--- config.mk ---
export PLATFORM = asap7
export DESIGN_NAME = aha_clk_rst_req_seq
export DESIGN_NICKNAME = d
export VERILOG_FILES = /design/src/rtl/aha_clk_rst_req_seq.sv
export SDC_FILE = /design/constraint.sdc
export NUM_CORES = 1
export LEC_CHECK = 0
export BUFFER_PORTS_ARGS = -buffer_cell BUFx3_ASAP7_75t_R
export CAP_MARGIN = 40
export CELL_PAD_IN_SITES_DETAIL_PLACEMENT = 0
export CELL_PAD_IN_SITES_GLOBAL_PLACEMENT = 1
export CORE_MARGIN = 2.5
export CORE_UTILIZATION = 29
export CORNER = BC
export CTS_CLUSTER_SIZE = 10
export DETAILED_ROUTE_END_ITERATION = 7
export PLACE_DENSITY = 0.59
export SYNTH_ARGS = -nofsm -noshare
export SYNTH_HDL_FRONTEND = slang
export SYNTH_SLANG_ARGS = --single-unit
--- constraint.sdc ---
# times in ps, capacitances in fF
create_clock -name CLK -period 200 [get_ports CLK]
set_input_delay 10 -clock CLK [delete_from_list [all_inputs] [get_ports CLK]]
set_output_delay 10 -clock CLK [all_outputs]
set_load 3 [all_outputs]
--- src/rtl/aha_clk_rst_req_seq.sv ---
// Purpose: sequences clock-gate / reset-assert / reset-release / clock-ungate for one gated domain.
// Latency: state moves on the edge that samples a pulse; outputs follow one edge later (registered).
// Backpressure: none; pulses arriving mid-sequence are held as pending release/request flags.
module aha_clk_rst_req_seq #(
  parameter int GATE_CYCLES    = 4,
  parameter int MIN_RST_CYCLES = 3,
  parameter int HOLD_CYCLES    = 8
) (
  input  logic CLK,
  input  logic RESET,
  input  logic RISE_PULSE,
  input  logic FALL_PULSE,
  output logic CLKEN_OUT,
  output logic RST_OUT,
  output logic ACK,
  output logic BUSY,
  output logic PROTO_ERR
);

  localparam int MAX_GR  = (GATE_CYCLES > MIN_RST_CYCLES) ? GATE_CYCLES : MIN_RST_CYCLES;
  localparam int MAX_ALL = (MAX_GR > HOLD_CYCLES) ? MAX_GR : HOLD_CYCLES;
  localparam int CW      = $clog2(MAX_ALL + 1);

  localparam logic [CW-1:0] GATE_LAST = CW'(GATE_CYCLES - 1);
  localparam logic [CW-1:0] RST_LAST  = CW'(MIN_RST_CYCLES - 1);
  localparam logic [CW-1:0] HOLD_LAST = CW'(HOLD_CYCLES - 1);

  typedef enum logic [2:0] {
    S_RUN  = 3'd0,
    S_GATE = 3'd1,
    S_RST  = 3'd2,
    S_HELD = 3'd3,
    S_REL  = 3'd4
  } state_t;

  state_t          r_state;
  state_t          w_state_nxt;
  logic [CW-1:0]   r_cnt;
  logic [CW-1:0]   w_cnt_nxt;
  logic            r_rel_pend;
  logic            w_rel_pend_nxt;
  logic            r_req_pend;
  logic            w_req_pend_nxt;
  logic            r_proto_seen;

  logic            w_rise;
  logic            w_fall;
  logic            w_both;

  logic            w_clken;
  logic            w_rst;
  logic            w_ack;
  logic            w_busy;

  logic            r_clken;
  logic            r_rst;
  logic            r_ack;
  logic            r_busy;
  logic            r_proto_err;

  // A simultaneous rise/fall pair is a protocol violation; neither pulse is acted on.
  assign w_both = RISE_PULSE & FALL_PULSE;
  assign w_rise = RISE_PULSE & ~FALL_PULSE;
  assign w_fall = FALL_PULSE & ~RISE_PULSE;

  // State, counter, pending flags and sticky protocol-error capture.
  always_ff @(posedge CLK) begin
    if (RESET) begin
      r_state      <= S_RUN;
      r_cnt        <= '0;
      r_rel_pend   <= 1'b0;
      r_req_pend   <= 1'b0;
      r_proto_seen <= 1'b0;
    end else begin
      r_state      <= w_state_nxt;
      r_cnt        <= w_cnt_nxt;
      r_rel_pend   <= w_rel_pend_nxt;
      r_req_pend   <= w_req_pend_nxt;
      r_proto_seen <= r_proto_seen | w_both;
    end
  end

  // Next state and pending-flag bookkeeping; the counter restarts on every state change.
  always_comb begin
    w_state_nxt    = r_state;
    w_rel_pend_nxt = r_rel_pend;
    w_req_pend_nxt = r_req_pend;
    case (r_state)
      S_RUN: begin
        if (w_rise) w_state_nxt = S_GATE;
      end
      S_GATE: begin
        if (w_fall) w_rel_pend_nxt = 1'b1;
        if (w_rise) w_rel_pend_nxt = 1'b0;
        if (r_cnt == GATE_LAST) w_state_nxt = S_RST;
      end
      S_RST: begin
        if (w_fall) w_rel_pend_nxt = 1'b1;
        if (w_rise) w_rel_pend_nxt = 1'b0;
        if (r_cnt == RST_LAST) w_state_nxt = S_HELD;
      end
      S_HELD: begin
        if (w_rise) w_rel_pend_nxt = 1'b0;
        if (r_rel_pend || w_fall) begin
          w_state_nxt    = S_REL;
          w_rel_pend_nxt = 1'b0;
        end
      end
      S_REL: begin
        if (w_rise) w_req_pend_nxt = 1'b1;
        if (w_fall) w_req_pend_nxt = 1'b0;
        // A re-request landing on the final REL cycle still counts.
        if (r_cnt == HOLD_LAST) begin
          w_state_nxt    = w_req_pend_nxt ? S_GATE : S_RUN;
          w_req_pend_nxt = 1'b0;
        end
      end
      default: begin
        w_state_nxt    = S_RUN;
        w_rel_pend_nxt = 1'b0;
        w_req_pend_nxt = 1'b0;
      end
    endcase

    if (w_state_nxt != r_state) begin
      w_cnt_nxt = '0;
    end else if (r_state == S_GATE || r_state == S_RST || r_state == S_REL) begin
      w_cnt_nxt = r_cnt + CW'(1);
    end else begin
      w_cnt_nxt = '0;
    end
  end

  // Per-state output levels, registered below so they lag the state by one edge.
  always_comb begin
    w_clken = 1'b0;
    w_rst   = 1'b0;
    w_ack   = 1'b0;
    w_busy  = 1'b0;
    case (r_state)
      S_RUN:  w_clken = 1'b1;
      S_GATE: w_busy  = 1'b1;
      S_RST: begin
        w_rst  = 1'b1;
        w_busy = 1'b1;
      end
      S_HELD: begin
        w_rst = 1'b1;
        w_ack = 1'b1;
      end
      S_REL: begin
        w_ack  = 1'b1;
        w_busy = 1'b1;
      end
      default: w_clken = 1'b1;
    endcase
  end

  // Output registers.
  always_ff @(posedge CLK) begin
    if (RESET) begin
      r_clken     <= 1'b1;
      r_rst       <= 1'b0;
      r_ack       <= 1'b0;
      r_busy      <= 1'b0;
      r_proto_err <= 1'b0;
    end else begin
      r_clken     <= w_clken;
      r_rst       <= w_rst;
      r_ack       <= w_ack;
      r_busy      <= w_busy;
      r_proto_err <= r_proto_seen;
    end
  end

  assign CLKEN_OUT = r_clken;
  assign RST_OUT   = r_rst;
  assign ACK       = r_ack;
  assign BUSY      = r_busy;
  assign PROTO_ERR = r_proto_err;

endmodule

==> results of run 1 <==
-- kinds of logic (layout without fill, tap and decap cells) --
logic type | Yosys count | count (layout)
compound gates | 18 | 18
xor+xnor | 3 | 3
fa+ha+maj | 1 | 1
buf+inv | 18 | 32
flops | 15 | 15
simple gates | 32 | 32
-- final cells by class --
type | count | area [sq um]
fill | 189 | 23.5
multi-input combinational | 54 | 5.92
sequential | 15 | 4.37
tap | 44 | 1.28
timing repair buffer | 14 | 1.18
inverter | 14 | 0.685
clock buffer | 4 | 0.292
-- Yosys cell counts --
cell type	n	area, sq um
AOI211x1	1	0.175
AO22x1	1	0.131
XNOR2x2	1	0.160
INVx1	11	0.481
XOR2x1	1	0.175
OA211x2	1	0.117
MAJx2	1	0.131
OR5x1	1	0.117
OR4x1	1	0.102
OA21x2	5	0.510
OR3x1	2	0.175
NOR2x1	4	0.350
NAND2x2	1	0.146
AND3x1	4	0.350
AND2x2	4	0.350
BUFx6f	3	0.437
INVx2	2	0.117
BUFx4f	1	0.117
NAND2x1	6	0.525
AO21x1	4	0.350
DFFHQNx1	15	4.37
AND3x4	1	0.204
OAI21x1	2	0.233
AND5x1	2	0.233
NOR3x1	1	0.160
AND4x2	3	0.350
XOR2x2	1	0.160
AO222x2	1	0.175
AO21x2	1	0.102
INVx4	1	0.0875
OR2x4	1	0.117
AOI21x1	2	0.233
OR2x2	1	0.0875
-- layer usage --
layer | track usage | up-vias
M1 | - | 318
M2 | 0.0421 | 390
M3 | 0.0360 | 31
M4 | 0.0118 | 7
M5 | 0.00554 | 0
M6 | 0 | 0
M7 | 0 | -
-- where the power goes --
group | total (uW) | switching (uW) | internal [uW]
clock network | 61.5 | 34.9 | 26.7
registers | 119 | 3.48 | 116
logic | 28.4 | 13.9 | 14.5
-- final timing paths --
path / from / end / slack [ps] / depth (start not counted)
worst max-delay path: r_cnt[0] / r_cnt[0] / 22 / 5
worst min-delay path: FALL_PULSE / r_proto_seen / 2 / 4
worst max register to register: r_cnt[0] / r_cnt[0] / 22 / 5
worst min register to register: r_proto_seen / PROTO_ERR / 39 / 1
-- critical path: cells and delay by family (launching register included) --
kind / cells / cell delay [ps]
AND/OR/NAND/NOR: 3 / 74
flip-flops: 1 / 51
AO/OA/AOI/OAI: 2 / 46
-- stage by stage --
step | power [uW] | hold slack (ps)
finish | 209 | 2.42
global route | 217 | 1.24
CTS | 213 | 1.38
detailed placement | 151 | 18.2
global placement | 151 | 17.9
floorplan | 145 | 4.73
==> impl_metrics.json, run 1 <==
{
  "yosysUniqueCellTypes": 33,
  "endpoint_kind": "flip-flop",
  "maxSlewHeadroom": 0.794,
  "synth_seq_cells": 15,
  "slowest_delay_ps": 51,
  "drt.antenna.violating_nets": 0,
  "cts_setup_buffers": 0,
  "grt_pass1_wl_um": 318,
  "fmax_ghz": 5.62,
  "hold_path_class": "input port to flip-flop",
  "slew_viol_final": 0,
  "start_util": 0.310,
  "pin_count": 9,
  "worstPathCellList": "NOR3x1 -> AND5x1 -> AO222x2 -> OAI21x1 -> AND4x2",
  "synth_fp_nets": 91,
  "crit_type": "flip-flop to flip-flop",
  "vias": 746,
  "post-dp-hpwl_um": 158,
  "synthXorXnorAreaFrac": 0.0430,
  "final_util": 0.369,
  "ctsRootBufferMaster": "BUFx2",
  "cap_violations": 0,
  "fin_crit_sh": 0.889,
  "layout_min_cycle_time_ps": 178,
  "cp.arrival_ps": 203,
  "path_clk_slew_ps": 19,
  "via_per_inst": 5.14,
  "wl_per_cell_um": 1.33,
  "m4_length_um": 15,
  "place_congestion": 0.463,
  "drc": 0,
  "syn_avg_cell_area_sq_um": 0.133,
  "synth_area_sq_um": 11.5,
  "cp-start-kind": "flip-flop",
  "setup_viol": 0,
  "rsz0062_at_grt": "false",
  "rows": 22,
  "yosysWarnings": 1,
  "grt_pass1_vias": 711,
  "syn_inst": 87,
  "core_sq_um": 37.2,
  "finalWorstSetupSlack_ps": 22.1,
  "grt_max_degree": 10,
  "clock_sinks": 15,
  "largest_register_ff_count": 4,
  "cts_buffers": 3,
  "port_buffers": 8,
  "synth_adder_area_share": 0.0114,
  "finClkSkew_ps": 2.12,
  "grt_overflow": 0,
  "topRoutingLayerUsed": "M5",
  "drt-m2-wl_um": 79,
  "cts.path.max_buffers": 2,
  "layout-drive-gt1-share": 0.426,
  "synth-compound-area-share": 0.176,
  "cts-resized-gates": 0,
  "worst_pin_slew_ps": 66.1,
  "cts.htree.levels": 1,
  "p_per_area_nw_per_um2": 15200,
  "synth.yosys.seq_area_share": 0.379,
  "syn_to_final_growth_pct": 19.1,
  "tns_ps": 0,
  "diodes": 0,
  "drt_wl_total_um": 193,
  "top_regs": "r_cnt x4, r_state x3",
  "grtUsageTotal": 0.0195,
  "dr.pass1.iters": 2,
  "die_w_um": 11.3,
  "cp.required_ps": 226,
  "mostFrequentLayoutCell": "DFFHQNx1",
  "cpMaxStageDelayCell": "DFFHQNx1",
  "holdBufCountCts": 3,
  "status": "complete, no violations",
  "regMostFlops": "r_cnt",
  "pre_cts_ws_ps": 17.8,
  "synthSimpleGateAreaFrac": 0.283,
  "hold_violations": 0,
  "nets": 106,
  "wl_m3_um": 90,
  "peakVddDrop_v": 0.00389,
  "clock_latency_ps": 31,
  "dpl.cell_count": 138,
  "critPathMaxFanout": 5,
  "fin_cells": 145,
  "dieHeight_um": 11.3,
  "p_leak_uw": 0.00844,
  "dpl_cell_area_sq_um": 13.2,
  "fp.dieArea_sq_um": 128,
  "drt_iter0_drc": 2,
  "final_design_area_no_fill_sq_um": 13.7,
  "cts_tree": "built",
  "synth_comb_area_leader": "simple AND/OR/NAND/NOR gates",
  "mostFrequentLayoutCells": "15 x DFFHQNx1, 11 x INVx1, 11 x BUFx3"
}
No activity file was read; power rests on OpenSTA's default activity.
==> inputs of run 2 (changes only) <==
PLACE_DENSITY = 0.66   (was 0.59)
==> run 2 against run 1 <==
Effect of this change: clock skew increased by 0.44 ps; cell count did not move; critical path depth is the same; register-to-register slack about the same; critical endpoint unchanged; via count decreased by 3.6%; largest power group unchanged.
==> impl_metrics.json, run 2 (synthesized netlist as in run 1, its figures left out) <==
{
  "status": "complete, no violations",
  "cp.arrival_ps": 206,
  "seqCellArea_sq_um": 4.37,
  "largest_register_ff_count": 4,
  "fillers": 187,
  "mostFrequentLayoutCell": "DFFHQNx1",
  "rows": 22,
  "finalWorstSetupSlack_ps": 21.1,
  "final_util": 0.369,
  "maxSlewHeadroom": 0.793,
  "grtUsageTotal": 0.0198,
  "drt_iter0_drc": 22,
  "cts_setup_buffers": 0,
  "grt_overflow": 0,
  "grt_max_degree": 10,
  "pin_count": 9,
  "port_buffers": 8,
  "place_congestion": 0.455,
  "fin_cells": 145,
  "layout_min_cycle_time_ps": 179,
  "grt_pass1_vias": 704,
  "cap_violations": 0,
  "peakVddDrop_v": 0.00345,
  "regMostFlops": "r_cnt",
  "diodes": 0,
  "cts.path.max_buffers": 2,
  "wl_m3_um": 83,
  "critPathMaxFanout": 5,
  "p_per_area_nw_per_um2": 15300,
  "hold_violations": 0,
  "dr.pass1.iters": 2,
  "hold_path_class": "input port to flip-flop",
  "cts_tree": "built",
  "p_total_uw": 210,
  "top_regs": "r_cnt x4, r_state x3",
  "path_clk_slew_ps": 20,
  "finClkSkew_ps": 2.56,
  "clock_sinks": 15,
  "slowest_delay_ps": 52,
  "min-delay-start": "FALL_PULSE",
  "cp.required_ps": 227,
  "reg2reg_slack_ps": 21,
  "slew_viol_final": 0,
  "fin_crit_sh": 0.895,
  "crit_type": "flip-flop to flip-flop",
  "mostFrequentLayoutCells": "15 x DFFHQNx1, 11 x INVx1, 11 x BUFx3",
  "cts_buffers": 3,
  "cts.htree.levels": 1,
  "multi_input_area_sq_um": 5.92,
  "grt_pass1_wl_um": 315,
  "cpMaxStageDelayCell": "DFFHQNx1",
  "fmax_ghz": 5.59,
  "setup_viol": 0,
  "crit_buf_inv": 0,
  "post-dp-hpwl_um": 147,
  "clock_latency_ps": 32,
  "p_leak_uw": 0.00844,
  "drt_wl_total_um": 186,
  "endpoint_kind": "flip-flop",
  "hold-path-endpoint": "r_proto_seen",
  "vias": 719,
  "die_w_um": 11.3,
  "tns_ps": 0,
  "reg2reg_from": "r_cnt[0]",
  "hold_depth": 4,
  "wl_per_cell_um": 1.28,
  "drt-m2-wl_um": 81,
  "via_per_inst": 4.96,
  "cp-start-kind": "flip-flop",
  "drc": 0,
  "drt.antenna.violating_nets": 0,
  "nets": 106,
  "dpl.cell_count": 138,
  "syn_to_final_growth_pct": 19.1,
  "m4_length_um": 12,
  "worstReg2RegEnd": "r_cnt[0]",
  "layout-drive-gt1-share": 0.426,
  "worst_pin_slew_ps": 66.4,
  "dieHeight_um": 11.3,
  "ctsRootBufferMaster": "BUFx2",
  "rsz0062_at_grt": "false",
  "r2r_cells": 5,
  "start_util": 0.310,
  "worstPathCellList": "NOR3x1 -> AND5x1 -> AO222x2 -> OAI21x1 -> AND4x2",
  "fp.dieArea_sq_um": 128,
  "path_delay_family": "simple AND/OR/NAND/NOR gates",
  "core_sq_um": 37.2,
  "topRoutingLayerUsed": "M5",
  "pre_cts_ws_ps": 17.0
}
## run 2: cell counts in the layout (fill, tap and decap cells not counted)
Identical to the previous run, type by type.
## run 2: cell type report
cell class                      count  area share
Clock buffer                        4      0.0212
Timing Repair Buffer               14      0.0860
Multi-Input combinational cell     54       0.431
Sequential cell                    15       0.318
Tap cell                           44      0.0934
Inverter                           14      0.0499
## run 2: per-layer routing
metal	track usage	vias up
M7	0	-
M6	0	0
M5	0.00881	0
M4	0.0131	8
M3	0.0345	23
M2	0.0412	370
M1	-	318
## run 2: worst max path at each step
stage	from	end	cells after the start
2_1_floorplan	r_cnt[0]	r_cnt[0]	5
3_3_place_gp	r_cnt[0]	r_cnt[0]	5
3_5_place_dp	r_cnt[0]	r_cnt[0]	5
4_1_cts	r_cnt[0]	r_cnt[0]	5
5_1_grt	r_cnt[0]	r_cnt[0]	5
6_report	r_cnt[0]	r_cnt[0]	5
## run 2: through the flow
| stage | hold WS (ps) | area (sq um) |
|---|---|---|
| 6_report | 1.54 | 13.7 |
| 5_1_grt | 1.28 | 13.7 |
| 4_1_cts | 0.974 | 13.7 |
| 3_5_place_dp | 18.0 | 13.2 |
| 3_3_place_gp | 17.8 | 13.2 |
| 2_1_floorplan | 4.73 | 11.5 |
## run 2: power by group
| part | internal, uW | total, uW | switching [uW] |
|---|---|---|---|
| Clock | 26.7 | 62.6 | 36.0 |
| Sequential | 116 | 119 | 3.51 |
| Combinational | 14.5 | 28.2 | 13.7 |
| Total | 157 | 210 | 53.2 |
## run 2: worst register-to-register path, stage delays in order, from the launching register on
cell and delay (ps):
DFFHQNx1 52, NOR3x1 25, AND5x1 25, AO222x2 34, OAI21x1 12, AND4x2 25
## run 2: timing repair
action	CTS	global route
gates resized for setup	0	0
endpoints found under the hold margin	2	0
hold buffers	3	0
==> inputs of run 3 (changes only) <==
CORE_UTILIZATION = 40   (was 29)
PLACE_DENSITY = 0.82   (was 0.66)
==> run 3 against run 2 <==
Effect of this change: fmax up 1.2%; non-clock buffer count down 1; clock-buffer cell count unchanged; flip-flop and latch count unchanged; die area down 16%; total power down 1.1%.
==> impl_metrics.json, run 3 (synthesized netlist as in run 1, its figures left out) <==
{
  "status": "complete, no violations",
  "syn_to_final_growth_pct": 16.8,
  "drt.antenna.violating_nets": 0,
  "worstReg2RegEnd": "r_cnt[0]",
  "cts_tree": "built",
  "tns_ps": 0,
  "place_congestion": 0.447,
  "grt_pass1_wl_um": 290,
  "worst_pin_slew_ps": 64.4,
  "p_leak_uw": 0.00838,
  "drt_iter0_drc": 14,
  "dpl_cell_area_sq_um": 13.0,
  "port_buffers": 8,
  "mostFrequentLayoutCell": "DFFHQNx1",
  "layout-drive-gt1-share": 0.420,
  "fin_crit_sh": 0.884,
  "p_per_area_nw_per_um2": 15400,
  "cts_buffers": 3,
  "cap_violations": 0,
  "fp.dieArea_sq_um": 108,
  "cts.htree.levels": 1,
  "grt_max_degree": 10,
  "endpoint_kind": "flip-flop",
  "maxSlewHeadroom": 0.799,
  "clock_sinks": 15,
  "grt_overflow": 0,
  "final_util": 0.496,
  "mostFrequentLayoutCells": "15 x DFFHQNx1, 11 x INVx1, 10 x BUFx3",
  "dr.pass1.iters": 2,
  "finClkSkew_ps": 2.25,
  "cp-start-kind": "flip-flop",
  "reg2reg_slack_ps": 23,
  "die_w_um": 10.4,
  "fmax_ghz": 5.66,
  "ctsRootBufferMaster": "BUFx2",
  "reg2reg_from": "r_cnt[0]",
  "cts.path.max_buffers": 2,
  "min-delay-start": "FALL_PULSE",
  "dieHeight_um": 10.4,
  "pin_count": 9,
  "start_util": 0.425,
  "core_sq_um": 27.1,
  "via_per_inst": 5.17,
  "grtUsageTotal": 0.0201,
  "critPathMaxFanout": 5,
  "regMostFlops": "r_cnt",
  "hold_path_class": "input port to flip-flop",
  "setup_viol": 0,
  "pre_cts_ws_ps": 18.0,
  "nets": 105,
  "post-dp-hpwl_um": 139,
  "layout_min_cycle_time_ps": 177,
  "hold_violations": 0,
  "crit_type": "flip-flop to flip-flop",
  "wl_per_cell_um": 1.23,
  "rows": 19,
  "clock_latency_ps": 31,
  "hold_depth": 4,
  "top_regs": "r_cnt x4, r_state x3",
  "vias": 714,
  "r2r_cells": 5,
  "largest_register_ff_count": 4,
  "grt_pass1_vias": 692,
  "slew_viol_final": 0,
  "peakVddDrop_v": 0.00841,
  "path_clk_slew_ps": 18,
  "rsz0062_at_grt": "false",
  "hold-path-endpoint": "r_proto_seen",
  "diodes": 0,
  "cp.required_ps": 225,
  "drt_wl_total_um": 170,
  "drc": 0,
  "finalWorstSetupSlack_ps": 23.3,
  "final_design_area_no_fill_sq_um": 13.5,
  "cp.arrival_ps": 202
}
run 3: cell count changes in the layout (fill, tap and decap cells not counted), sizes merged:
cell,change
BUF,-1
run 3: how the worst max path moves through the flow:
stage,startpoint,to
after floorplan,r_cnt[0],r_cnt[0]
after global placement,r_cnt[0],r_cnt[0]
after detailed placement,r_cnt[0],r_cnt[0]
after CTS,r_cnt[0],r_cnt[0]
after global routing,r_cnt[1],r_cnt[0]
final,r_cnt[0],r_cnt[0]
run 3: per-stage QoR:
step	std cells	hold slack [ps]	power, uW
after floorplan	87	4.73	145
after global placement	131	17.6	150
final	138	3.02	208
after detailed placement	131	17.8	150
after global routing	138	2.56	214
after CTS	138	1.96	210
run 3: per-layer routing:
layer	routed length, um	vias up	GRT usage
M1	-	317	-
M2	73	362	0.0442
M3	73	27	0.0338
M4	14	8	0.0132
M5	8	0	0.00781
M6	0	0	0
M7	0	-	0
run 3: cell type report:
type / instances / area (sq um)
clock buffers: 4 / 0.292
fillers: 135 / 13.7
inverters: 14 / 0.685
multi-input cells: 54 / 5.92
flip-flops and latches: 15 / 4.37
well taps: 38 / 1.11
repair buffers: 13 / 1.09
run 3: repair_timing:
action,4_1_cts,5_1_grt
resized for setup,0,0
setup buffers,0,0
endpoints found under the hold margin,2,0
hold buffers,3,0
run 3: worst max-delay path, cell delays in order, from the launching register on:
cell      delay [ps]
DFFHQNx1          51
NOR3x1            23
AND5x1            25
AO222x2           34
OAI21x1           11
AND4x2            25
run 3: report_power, final:
part / switching [uW] / leakage (uW) / internal [uW]
sequential: 3.47 / 0.00243 / 116
clock: 34.4 / 0.000174 / 26.6
combinational: 13.5 / 0.00578 / 14.0
